`config.mk`:
```
export PLATFORM = ihp-sg13g2
export DESIGN_NAME = tenyr_irq_ctrl
export DESIGN_NICKNAME = d
export VERILOG_FILES = /design/src/rtl/tenyr_irq_ctrl.sv
export SDC_FILE = /design/constraint.sdc
export NUM_CORES = 1
export LEC_CHECK = 0
export ABC_AREA = 0
export BUFFER_PORTS_ARGS = -buffer_cell sg13g2_buf_2
export CORE_MARGIN = 25
export CORE_UTILIZATION = 45
export CTS_BUF_LIST = sg13g2_buf_16
export DETAILED_ROUTE_END_ITERATION = 10
export PLACE_DENSITY = 0.66
export SLEW_MARGIN = 10
export SYNTH_ARGS = -nofsm -noshare
export SYNTH_HDL_FRONTEND = slang
export SYNTH_SLANG_ARGS = --single-unit
export TNS_END_PERCENT = 1
```
`constraint.sdc`:
```
create_clock -name clk -period 2.5 [get_ports clk]
set_input_delay 0.5 -clock clk [delete_from_list [all_inputs] [get_ports clk]]
set_output_delay 0.5 -clock clk [all_outputs]
set_load 0.01 [all_outputs]
```
`src/rtl/tenyr_irq_ctrl.sv`:
```
// tenyr_irq_ctrl: NIRQ-line interrupt controller with a req/ack/eoi core handshake and a
// four-register software port (PEND/ENAB/EDGE/STAT). Define IRQ_SYNC_EN for a 2-flop input synchronizer.
`timescale 1ns/1ps
module tenyr_irq_ctrl #(
   parameter int NIRQ     = 32,
   parameter int IRQ_BITS = 5
) (
   input  logic                clk,
   input  logic                reset,
   input  logic [NIRQ-1:0]     irqs,
   input  logic                strobe,
   input  logic                we,
   input  logic [1:0]          addr,
   input  logic [31:0]         d_in,
   output logic [31:0]         d_out,
   output logic                ack,
   output logic                irq_req,
   output logic [IRQ_BITS-1:0] irq_num,
   input  logic                irq_ack,
   input  logic                irq_eoi
);
   localparam logic [1:0] S_IDLE = 2'd0;
   localparam logic [1:0] S_REQ  = 2'd1;
   localparam logic [1:0] S_SERV = 2'd2;

   logic [NIRQ-1:0]     pend_r;
   logic [NIRQ-1:0]     enab_r;
   logic [NIRQ-1:0]     edge_r;
   logic [NIRQ-1:0]     prev_r;
   logic [1:0]          state_r;
   logic                serv_r;
   logic [4:0]          serv_idx_r;
   logic [NIRQ-1:0]     irqs_s;
   logic [NIRQ-1:0]     cand_s;
   logic [NIRQ-1:0]     w1c_s;
   logic [NIRQ-1:0]     svc_clr_s;
   logic [NIRQ-1:0]     pend_nxt_s;
   logic                acc_s;
   logic                wr_s;
   logic [31:0]         rd_data_s;
   logic [IRQ_BITS-1:0] win_s;

   function automatic logic [IRQ_BITS-1:0] lowest_set(input logic [NIRQ-1:0] v);
      logic [IRQ_BITS-1:0] idx;
      idx = {IRQ_BITS{1'b0}};
      for (int i = NIRQ - 1; i >= 0; i--) begin
         if (v[i]) idx = IRQ_BITS'(i);
      end
      return idx;
   endfunction

`ifdef IRQ_SYNC_EN
   logic [NIRQ-1:0] sync1_r;
   logic [NIRQ-1:0] sync2_r;

   // Two-stage synchronizer for asynchronous interrupt sources
   always_ff @(posedge clk) begin
      if (!reset) begin
         sync1_r <= {NIRQ{1'b0}};
         sync2_r <= {NIRQ{1'b0}};
      end else begin
         sync1_r <= irqs;
         sync2_r <= sync1_r;
      end
   end
   assign irqs_s = sync2_r;
`else
   assign irqs_s = irqs;
`endif

   // Next-state of the pending bits, arbitration winner and read mux
   always_comb begin
      acc_s  = strobe & ~ack;
      wr_s   = acc_s & we;
      cand_s = pend_r & enab_r;
      win_s  = lowest_set(cand_s);
      if (wr_s && addr == 2'd0) begin
         w1c_s = d_in[NIRQ-1:0];
      end else begin
         w1c_s = {NIRQ{1'b0}};
      end
      for (int i = 0; i < NIRQ; i++) begin
         svc_clr_s[i] = (state_r == S_REQ) && irq_ack && (irq_num == IRQ_BITS'(i));
      end
      // Edge lines: a new rising edge beats any clear on the same cycle; level lines mirror the input.
      pend_nxt_s = (edge_r & ((pend_r & ~w1c_s & ~svc_clr_s) | (irqs_s & ~prev_r)))
                 | (~edge_r & irqs_s);
      case (addr)
         2'd0:    rd_data_s = 32'(pend_r);
         2'd1:    rd_data_s = 32'(enab_r);
         2'd2:    rd_data_s = 32'(edge_r);
         default: rd_data_s = {serv_r, 26'd0, serv_idx_r};
      endcase
   end

   // Register file, capture, bus acknowledge and request/service sequencing
   always_ff @(posedge clk) begin
      if (!reset) begin
         pend_r     <= {NIRQ{1'b0}};
         enab_r     <= {NIRQ{1'b0}};
         edge_r     <= {NIRQ{1'b0}};
         prev_r     <= {NIRQ{1'b0}};
         state_r    <= S_IDLE;
         serv_r     <= 1'b0;
         serv_idx_r <= 5'd0;
         irq_req    <= 1'b0;
         irq_num    <= {IRQ_BITS{1'b0}};
         ack        <= 1'b0;
         d_out      <= 32'd0;
      end else begin
         prev_r <= irqs_s;
         pend_r <= pend_nxt_s;
         ack    <= acc_s;
         if (acc_s && !we) d_out <= rd_data_s;
         if (wr_s && addr == 2'd1) enab_r <= d_in[NIRQ-1:0];
         if (wr_s && addr == 2'd2) edge_r <= d_in[NIRQ-1:0];
         case (state_r)
            S_IDLE: begin
               if (cand_s != {NIRQ{1'b0}}) begin
                  state_r <= S_REQ;
                  irq_req <= 1'b1;
                  irq_num <= win_s;
               end
            end
            S_REQ: begin
               if (irq_ack) begin
                  state_r    <= S_SERV;
                  irq_req    <= 1'b0;
                  serv_r     <= 1'b1;
                  serv_idx_r <= 5'(irq_num);
               end
            end
            S_SERV: begin
               if (irq_eoi) begin
                  state_r <= S_IDLE;
                  serv_r  <= 1'b0;
               end
            end
            default: begin
               state_r <= S_IDLE;
               irq_req <= 1'b0;
            end
         endcase
      end
   end
endmodule

```
==> results of run 1 <==
## critical path: stages
cell and delay (ns):
buf_2 0.05, nor2b_1 0.15, nand2_1 0.19, nor3_2 0.22, buf_1 0.23, buf_1 0.23, a221oi_1 0.15, a21o_1 0.14
## routing by layer
layer / GRT usage, % / vias to the layer above / part of all wire (%)
Metal1: - / 3887 / -
Metal2: 21.5 / 3424 / 53
Metal3: 13.8 / 159 / 44
Metal4: 0.0627 / 5 / 2.8
Metal5: 0 / - / 0.097
## metrics by stage
stage	instance area (µm²)	hold WS [ns]	total power (µW)	setup WS, ns	std cells
global route	20400	0.311	8530	0.727	1265
finish	20400	0.294	8310	0.799	1265
floorplan	17000	0.278	4230	1.11	1063
global placement	18100	0.286	4390	0.614	1201
detailed placement	18100	0.290	4390	0.576	1201
CTS	20400	0.297	8340	0.851	1265
## logic make-up (layout without fill, tap and decap cells)
group,after synthesis,after routing
compound gates,218,218
mux,32,32
flops,175,175
buf+inv,75,277
other cells,1,175
simple gates,388,388
## Yosys cell counts (all sizes together)
library cell | number | area (µm²)
nand4 | 6 | 65.3
mux2 | 26 | 474
and3 | 2 | 25.4
or2 | 1 | 10.9
tiehi | 1 | 7.26
nor2 | 9 | 72.6
nor4 | 8 | 98.0
nand3 | 43 | 390
o21ai | 13 | 118
nand2 | 133 | 965
nor3 | 30 | 279
a21oi | 84 | 762
and2 | 42 | 381
a221oi | 61 | 885
buf | 62 | 539
mux4 | 6 | 229
nand2b | 79 | 722
inv | 13 | 70.8
nor2b | 35 | 318
a21o | 34 | 432
a22oi | 26 | 282
dfrbpq | 175 | 8570
## area by class of cell
class / instances / share of cell area, %
tie cells: 175 / 6.23
clock inverters: 15 / 0.400
flip-flops and latches: 175 / 42.0
multi-input cells: 638 / 31.9
inverters: 13 / 0.347
repair buffers: 200 / 8.15
clock buffers: 49 / 10.9
## power by group through the flow
| stage | combinational [µW] | sequential, µW | clock (µW) |
|---|---|---|---|
| final | 390 | 3980 | 3940 |
| after global routing | 434 | 3990 | 4110 |
| after CTS | 388 | 3980 | 3970 |
| after detailed placement | 385 | 4010 | 0 |
| after global placement | 380 | 4010 | 0 |
| after floorplan | 236 | 3990 | 0 |
## path summary, 6_finish.rpt
kind | start | to | slack, ns | depth (start not counted)
max | strobe | pend_r[22] | 0.80 | 8
min reg2reg | d_out[3] | d_out[3] | 0.29 | 2
min | d_out[3] | d_out[3] | 0.29 | 2
max reg2reg | ack | pend_r[22] | 0.92 | 7
## flip-flops by register name, summed over array words and instances, names as in the netlist
register and flops:
d_out 32, edge_r 32, enab_r 32, pend_r 32, prev_r 32, irq_num 5
serv_idx_r 5, state_r 2, ack 1, irq_req 1, serv_r 1
==> metrics.csv, run 1 <==
stage,metric,value,unit
sta,final max-slew violation count,0,
global_routing,first-pass GRT wire length,54900,µm
sta,Tmin final,1.70,ns
final_layout,FF+latch area,8570,µm²
sta,max-fanout violation count,1,
logic_synthesis,Synth Instances,889,
die,number of core rows,49,
sta,Final Hold Viols,0,
cts,TritonCTS clock tree,done,
sta,RSZ-0062 raised after global routing,false,
die,Die ar.,56100,µm²
placed_design,Routability Congestion,0.496,
logic_synthesis,Avg Synthesized Cell Area,17.7,µm²
run,Max-cap violations,0,
sta,slew margin rel.,83.3,%
final_layout,diode count,0,
logic_synthesis,XOR/XNOR Fraction of Synth Area,0,%
sta,TNS Setup,0,ns
die,well tap count,0,
pwr,Sw Ratio,16.4,%
status,failing checks,max-fanout violations,
setup_path,CP Data Required Time,2.67,ns
cts,post-cts resize count,0,
pwr,Clock power frac,47.4,%
setup_path,Setup crit start kind,input pin,
route,initial DRC count,371,
route,DRC viols,0,
route,total number of vias,7475,
route,Metal4 routed WL,1000,µm
cts,CTS H-tree lvls,5,
cts,Post-CTS Setup Bufs,0,
pwr,switching pwr,1370,µW
pwr,pwr dens,408,nW/µm²
logic_synthesis,register area share after synthesis,54.6,%
logic_synthesis,Compound-Gate Fraction of Synth Area,15.8,%
final_layout,Layout Nets,1324,
sta,Peak Freq,0.588,GHz
logic_synthesis,simple logic cell fraction of the synthesized area,21.2,%
die,area of the core,34500,µm²
pwr,Lkg Pwr,1.01,µW
cts,maximum clock path buffer count,3,
cts,worst-skew pair later-pin latency,0.29,ns
sta,Fin Clk Skew,0.00594,ns
cts,TritonCTS buffer count,49,
logic_synthesis,YS warnings,1,
route,Routed Antenna Nets,0,
final_layout,share of layout cells above drive strength 1,13.6,%
die,Starting Density,45.5,%
final_layout,area of the multi-input gates,6510,µm²
setup_path,Critical Path Fanout Max,8,
final_layout,final core utilization,59.1,%
sta,Slew @ Worst Pin,0.419,ns
pwr,Sequential Power Share,47.9,%
pwr,Worst IR Drop VDD,6220,µV
placed_design,number of port buffers,110,
logic_synthesis,Yosys cell types,30,
global_routing,largest net degree at the start of global routing,17,
cts,hold-fix buffers at CTS,0,
pwr,Internal,6950,µW
route,Vias/cell,5.91,
global_routing,initial antenna violation count,0,
cts,CTS root buf,buf_16,
sta,"Setup violations, final",0,
final_layout,filler cell count,1841,
hold_path,Hold WC Path Type,flip-flop to flip-flop,
logic_synthesis,Synth Register Bits,175,
status,status,"complete, but fails checks",
sta,final worst-path cycle share,68.0,%
die,Die X,237,µm
setup_path,WS Path Type,input pin to flip-flop,
route,Routed wire per std cell,28.5,µm
setup_path,Crit. End Element,flip-flop,
global_routing,number of global-route vias before repair,7747,
logic_synthesis,largest family of logic cells by synthesized area,simple AND/OR/NAND/NOR gates,
route,routed wl Metal3,15900,µm
final_layout,synthesis-to-layout area growth,29.9,%
placed_design,DP HPWL,28100,µm
logic_synthesis,Syn Std Cell Area,15700,µm²
cts,"Reg clk slew, reported paths",0.02,ns
die,I/O pins,111,
route,wire length on Metal2,19100,µm
logic_synthesis,post-synthesis mux area share,4.47,%
final_layout,"leading cell types in the layout, fill and taps excluded","dfrbpq_1 (175), tiehi (175), nand2_1 (133)",
pwr,share of power burned in combinational logic,4.7,%
cts,clk sink count,175,
global_routing,GRT Util Overall,8.63,%
route,First-pass DRT Iterations,5,
route,Total Wirelength,36000,µm
die,Die Span Y,237,µm
global_routing,grt ovf,0,
setup_path,crit path DAT,1.87,ns
(Power assumes the default switching activity.)
==> run 2: changes to the inputs <==
PLACE_DENSITY = 0.68   (was 0.66)
clock period = 1.5 ns   (was 2.5 ns; I/O delays follow)
==> run 2 against run 1 <==
Power grew 67%. Setup slack lost 0.66 ns. Cell area grew 1.8%. Register-to-register slack lost 0.78 ns. Sequential power grew 67%. Critical endpoint is now irq_req. Final cell count grew 2.1%. Highest routed layer unchanged. Critical path depth is the same. Global-route usage is essentially flat. Clock-buffer cell count is the same. Routed wire length grew 1.1%. The flow still finishes with violations (max-fanout violations).
==> metrics.csv, run 2 (synthesis results as in run 1) <==
stage,metric,value,unit,change
pwr,pwr dens,668,nW/µm²,+64%
pwr,Worst IR Drop VDD,14800,µV,+140%
route,Vias/cell,5.83,,-1.4%
sta,TNS Setup,0,ns,unchanged
setup_path,WS Path Type,flip-flop to flip-flop,,
route,Routed Antenna Nets,0,,unchanged
sta,Fin Clk Skew,0.00678,ns,+0.000844 ns
cts,TritonCTS clock tree,done,,
route,wire length on Metal2,19200,µm,+0.82%
final_layout,Layout Nets,1351,,+2.0%
route,First-pass DRT Iterations,4,,-1
sta,final max-slew violation count,0,,unchanged
die,Die ar.,56100,µm²,unchanged
route,routed wl Metal3,16000,µm,+0.72%
global_routing,first-pass GRT wire length,54600,µm,-0.60%
cts,TritonCTS buffer count,49,,unchanged
sta,Tmin final,1.36,ns,
die,Die X,237,µm,unchanged
route,Metal4 routed WL,1130,µm,+13%
global_routing,grt ovf,0,,unchanged
placed_design,Post-Place Setup Slack,0.0543,ns,-0.522 ns
setup_path,Crit. End Element,flip-flop,,
global_routing,number of global-route vias before repair,7716,,-0.40%
cts,maximum clock path buffer count,3,,unchanged
cts,"Reg clk slew, reported paths",0.02,ns,about the same
status,status,"complete, but fails checks",,
final_layout,filler cell count,1791,,-2.7%
run,Max-cap violations,0,,unchanged
final_layout,diode count,0,,unchanged
pwr,Lkg Pwr,0.995,µW,-1.1%
sta,slew margin rel.,84.4,%,+1.1 points
sta,final worst-path cycle share,90.4,%,
die,area of the core,34500,µm²,unchanged
cts,worst-skew pair later-pin latency,0.29,ns,about the same
global_routing,initial antenna violation count,0,,unchanged
sta,Slew @ Worst Pin,0.391,ns,-0.0272 ns
cts,clk sink count,175,,unchanged
route,initial DRC count,343,,-7.5%
placed_design,Routability Congestion,0.497,,+0.20%
status,failing checks,max-fanout violations,,
final_layout,share of layout cells above drive strength 1,15.4,%,+1.8 points
setup_path,Critical Path Fanout Max,4,,-4
hold_path,Hold WC Path Type,input pin to flip-flop,,
setup_path,crit path DAT,1.53,ns,-0.34 ns
route,Total Wirelength,36400,µm,+1.1%
die,Starting Density,45.5,%,unchanged
sta,Peak Freq,0.737,GHz,
sta,PnR worst setup slack,0.144,ns,-0.656 ns
die,Die Span Y,237,µm,unchanged
global_routing,largest net degree at the start of global routing,17,,unchanged
sta,max-fanout violation count,1,,unchanged
route,total number of vias,7526,,+0.68%
setup_path,Setup crit start kind,flip-flop,,
cts,CTS root buf,buf_16,,
sta,Final Hold Viols,0,,unchanged
route,DRC viols,0,,unchanged
global_routing,GRT Util Overall,8.59,%,-0.043 points
setup_path,CP Data Required Time,1.67,ns,-1.00 ns
sta,RSZ-0062 raised after global routing,false,,
final_layout,final core utilization,60.2,%,+1.1 points
die,well tap count,0,,unchanged
pwr,Final Power,13900,µW,+67%
route,Routed wire per std cell,28.2,µm,-1.1%
cts,post-cts resize count,0,,unchanged
placed_design,number of port buffers,110,,unchanged
die,I/O pins,111,,unchanged
placed_design,DP HPWL,28500,µm,+1.3%
cts,CTS H-tree lvls,5,,unchanged
final_layout,"leading cell types in the layout, fill and taps excluded","dfrbpq_1 (175), tiehi (175), nand2_1 (133)",,
die,number of core rows,49,,unchanged
final_layout,synthesis-to-layout area growth,32.2,%,
sta,"Setup violations, final",0,,unchanged
## run 2: worst max-delay path, stage by stage, from the launching register on
cell and delay (ns):
dfrbpq_1 0.21, a22oi_1 0.20, nand4_1 0.15, buf_2 0.12
nor4_2 0.21, buf_1 0.15, o21ai_1 0.06, a22oi_1 0.09
nor2_1 0.05
## run 2: per-layer routing
metal   track usage, %  share of wire (%)  vias to the layer above
Metal5               0              0.044                        -
Metal4               0                3.1                        2
Metal3            13.8                 44                      189
Metal2            21.3                 53                     3396
Metal1               -                  -                     3939
## run 2: where the power goes
| group | internal (µW) | switching, µW |
|---|---|---|
| clock network | 4760 | 1800 |
| logic | 303 | 382 |
| registers | 6540 | 92.9 |
## run 2: final timing paths
path                 to  slack [ns]  cells past startpoint      start
max             irq_req        0.14                      8  pend_r[1]
min          prev_r[10]        0.17                      2   irqs[10]
max reg2reg     irq_req        0.14                      8  pend_r[1]
min reg2reg    d_out[2]        0.30                      2   d_out[2]
## run 2: area by class of cell
type	instances	area (µm²)	share of cell area, %
Multi-Input combinational cell	638	6510	31.4
Clock inverter	15	81.6	0.393
Inverter	13	70.8	0.341
Clock buffer	49	2220	10.7
Tie cell	175	1270	6.12
Sequential cell	175	8570	41.3
Timing Repair Buffer	227	2030	9.76
## run 2: what timing repair did
action | 4_1_cts | 5_1_grt
hold buffers | 0 | 0
setup endpoints to repair | 0 | 2
setup buffers | 0 | 1
## run 2: per-stage QoR
stage	area (µm²)	hold slack, ns	instances
2_1_floorplan	17000	0.278	1063
3_3_place_gp	18400	0.286	1227
3_5_place_dp	18400	0.295	1227
4_1_cts	20700	0.140	1291
5_1_grt	20800	0.145	1292
6_report	20800	0.174	1292
==> run 3: changes to the inputs <==
SETUP_SLACK_MARGIN = 0.3   (was default)
==> run 3 against run 2 <==
Cell area rose by 2.4%. The flow still finishes with violations (max-fanout violations). Hold slack about the same. Global-route usage up 0.27 points. Critical path depth unchanged. Largest cell class unchanged. Combinational power up 5.3%. Routed wire length rose by 3.5%. Die area stayed put.
==> metrics.csv, run 3 (synthesis results as in run 1) <==
stage,metric,value,unit,change
status,status,"complete, but fails checks",,
status,failing checks,max-fanout violations,,
setup_path,Crit. End Element,flip-flop,,
global_routing,initial antenna violation count,0,,unchanged
setup_path,flop-to-flop setup slack,0.21,ns,+0.06 ns
final_layout,share of layout cells above drive strength 1,17.5,%,+2.1 points
setup_path,CP Data Required Time,1.67,ns,about the same
cts,"Reg clk slew, reported paths",0.02,ns,about the same
cts,CTS H-tree lvls,5,,unchanged
setup_path,critical register-to-register path startpoint,enab_r[13],,
placed_design,dpl cells,1227,,unchanged
sta,RSZ-0062 raised after global routing,true,,
cts,TritonCTS buffer count,49,,unchanged
final_layout,synthesis-to-layout area growth,35.3,%,
cts,worst-skew pair later-pin latency,0.29,ns,about the same
global_routing,first-pass GRT wire length,56300,µm,+3.1%
sta,Slew @ Worst Pin,0.408,ns,+0.0168 ns
sta,Peak Freq,0.773,GHz,+4.9%
hold_path,Min-Delay Path Depth,2,,unchanged
hold_path,Min-Delay Endpoint,prev_r[2],,
sta,Tmin final,1.29,ns,-0.0631 ns
setup_path,Setup crit start kind,flip-flop,,
final_layout,Post-Layout Cell Count,1345,,+4.1%
final_layout,"leading cell types in the layout, fill and taps excluded","tiehi (175), dfrbpq_1 (147), buf_2 (134)",,
cts,TritonCTS clock tree,done,,
die,Die Span Y,237,µm,unchanged
cts,CTS root buf,buf_16,,
pwr,Lkg Pwr,0.969,µW,-2.6%
sta,"Setup violations, final",0,,unchanged
pwr,pwr dens,655,nW/µm²,-1.9%
die,area of the core,34500,µm²,unchanged
sta,final worst-path cycle share,86.2,%,-4.2 points
global_routing,grt ovf,0,,unchanged
global_routing,largest net degree at the start of global routing,17,,unchanged
route,total number of vias,7790,,+3.5%
die,number of core rows,49,,unchanged
hold_path,Hold WC Path Type,input pin to flip-flop,,
sta,Final Hold Viols,0,,unchanged
route,initial DRC count,351,,+2.3%
final_layout,Layout Nets,1404,,+3.9%
placed_design,DP HPWL,28500,µm,unchanged
die,Starting Density,45.5,%,unchanged
setup_path,Critical Path Fanout Max,5,,+1
setup_path,FF-to-FF End,irq_req,,
global_routing,number of global-route vias before repair,7947,,+3.0%
route,Routed wire per std cell,28.0,µm,-0.60%
placed_design,number of port buffers,110,,unchanged
route,First-pass DRT Iterations,5,,+1
die,I/O pins,111,,unchanged
die,well tap count,0,,unchanged
final_layout,"most common cell after layout, fill and taps aside",tiehi,,
sta,Fin Clk Skew,0.00734,ns,+0.000554 ns
sta,max-fanout violation count,1,,unchanged
route,Vias/cell,5.79,,-0.57%
die,Die ar.,56100,µm²,unchanged
sta,final max-slew violation count,0,,unchanged
route,Total Wirelength,37700,µm,+3.5%
sta,TNS Setup,0,ns,unchanged
setup_path,crit path DAT,1.46,ns,-0.07 ns
setup_path,worst-case reg-to-reg path depth,8,,unchanged
cts,maximum clock path buffer count,3,,unchanged
route,DRC viols,0,,unchanged
pwr,Worst IR Drop VDD,14900,µV,+0.46%
setup_path,WS Path Type,flip-flop to flip-flop,,
route,Routed Antenna Nets,0,,unchanged
cts,clk sink count,175,,unchanged
cts,hold-fix buffers at CTS,0,,unchanged
final_layout,diode count,0,,unchanged
die,Die X,237,µm,unchanged
placed_design,Routability Congestion,0.497,,unchanged
sta,slew margin rel.,83.7,%,-0.67 points
hold_path,HP Start,irqs[2],,
pwr,Final Power,13900,µW,+0.36%
run,Max-cap violations,0,,unchanged
global_routing,GRT Util Overall,8.86,%,+0.27 points
==> run 3: changes by cell type in the layout (fill, tap and decap cells not counted), sizes merged <==
cell	delta
buf	+53
==> run 3: layout make-up <==
type                    instances  area, µm²
fillers                      1770      13300
flip-flops and latches        175       8620
multi-input cells             638       6550
repair buffers                280       2420
clock buffers                  49       2220
tie cells                     175       1270
clock inverters                15       81.6
inverters                      13       70.8
==> run 3: timing repair <==
action,in CTS,in global routing
gates resized for setup,33,2
setup buffers,42,12
cloned,0,0
pin swaps,20,12
setup endpoints to repair,58,89
==> run 3: where the power goes <==
part | switching (µW) | internal [µW]
Combinational | 402 | 319
Clock | 1810 | 4760
Sequential | 87.6 | 6550
==> run 3: metal layers <==
metal	up-vias	wire, µm	share of wire, %	track usage, %
Metal2	3524	19900	53	22.1
Metal3	210	16300	43	14.0
Metal1	4049	-	-	-
Metal4	7	1420	3.8	0.227
Metal5	-	47	0.12	0
==> run 3: worst max-delay path by stage <==
stage | cells after the start | endpoint | slack (ns) | from
final | 8 | irq_req | 0.21 | enab_r[13]
after global routing | 7 | irq_num[2] | 0.14 | enab_r[13]
after CTS | 8 | irq_req | 0.26 | pend_r[11]
after detailed placement | 8 | enab_r[4] | 0.05 | strobe
after global placement | 9 | edge_r[14] | 0.06 | strobe
after floorplan | 5 | d_out[11] | 0.31 | addr[1]
==> run 3: critical path, stage by stage, from the launching register on <==
cell and delay (ns):
dfrbpq_2 0.20, a22oi_1 0.13, nand4_1 0.16, buf_2 0.13, nor4_2 0.21, buf_2 0.14, o21ai_1 0.06, a22oi_1 0.09
nor2_1 0.05
==> run 3: stage by stage <==
stage          utilization (%)  worst slack [ns]  area (µm²)  hold slack [ns]
2_1_floorplan                -             0.310       17000            0.278
3_5_place_dp              53.5            0.0543       18400            0.295
4_1_cts                   61.3             0.263       21100            0.140
3_3_place_gp              53.5            0.0603       18400            0.286
5_1_grt                   61.6             0.137       21200            0.145
6_report                  61.6             0.207       21200            0.174
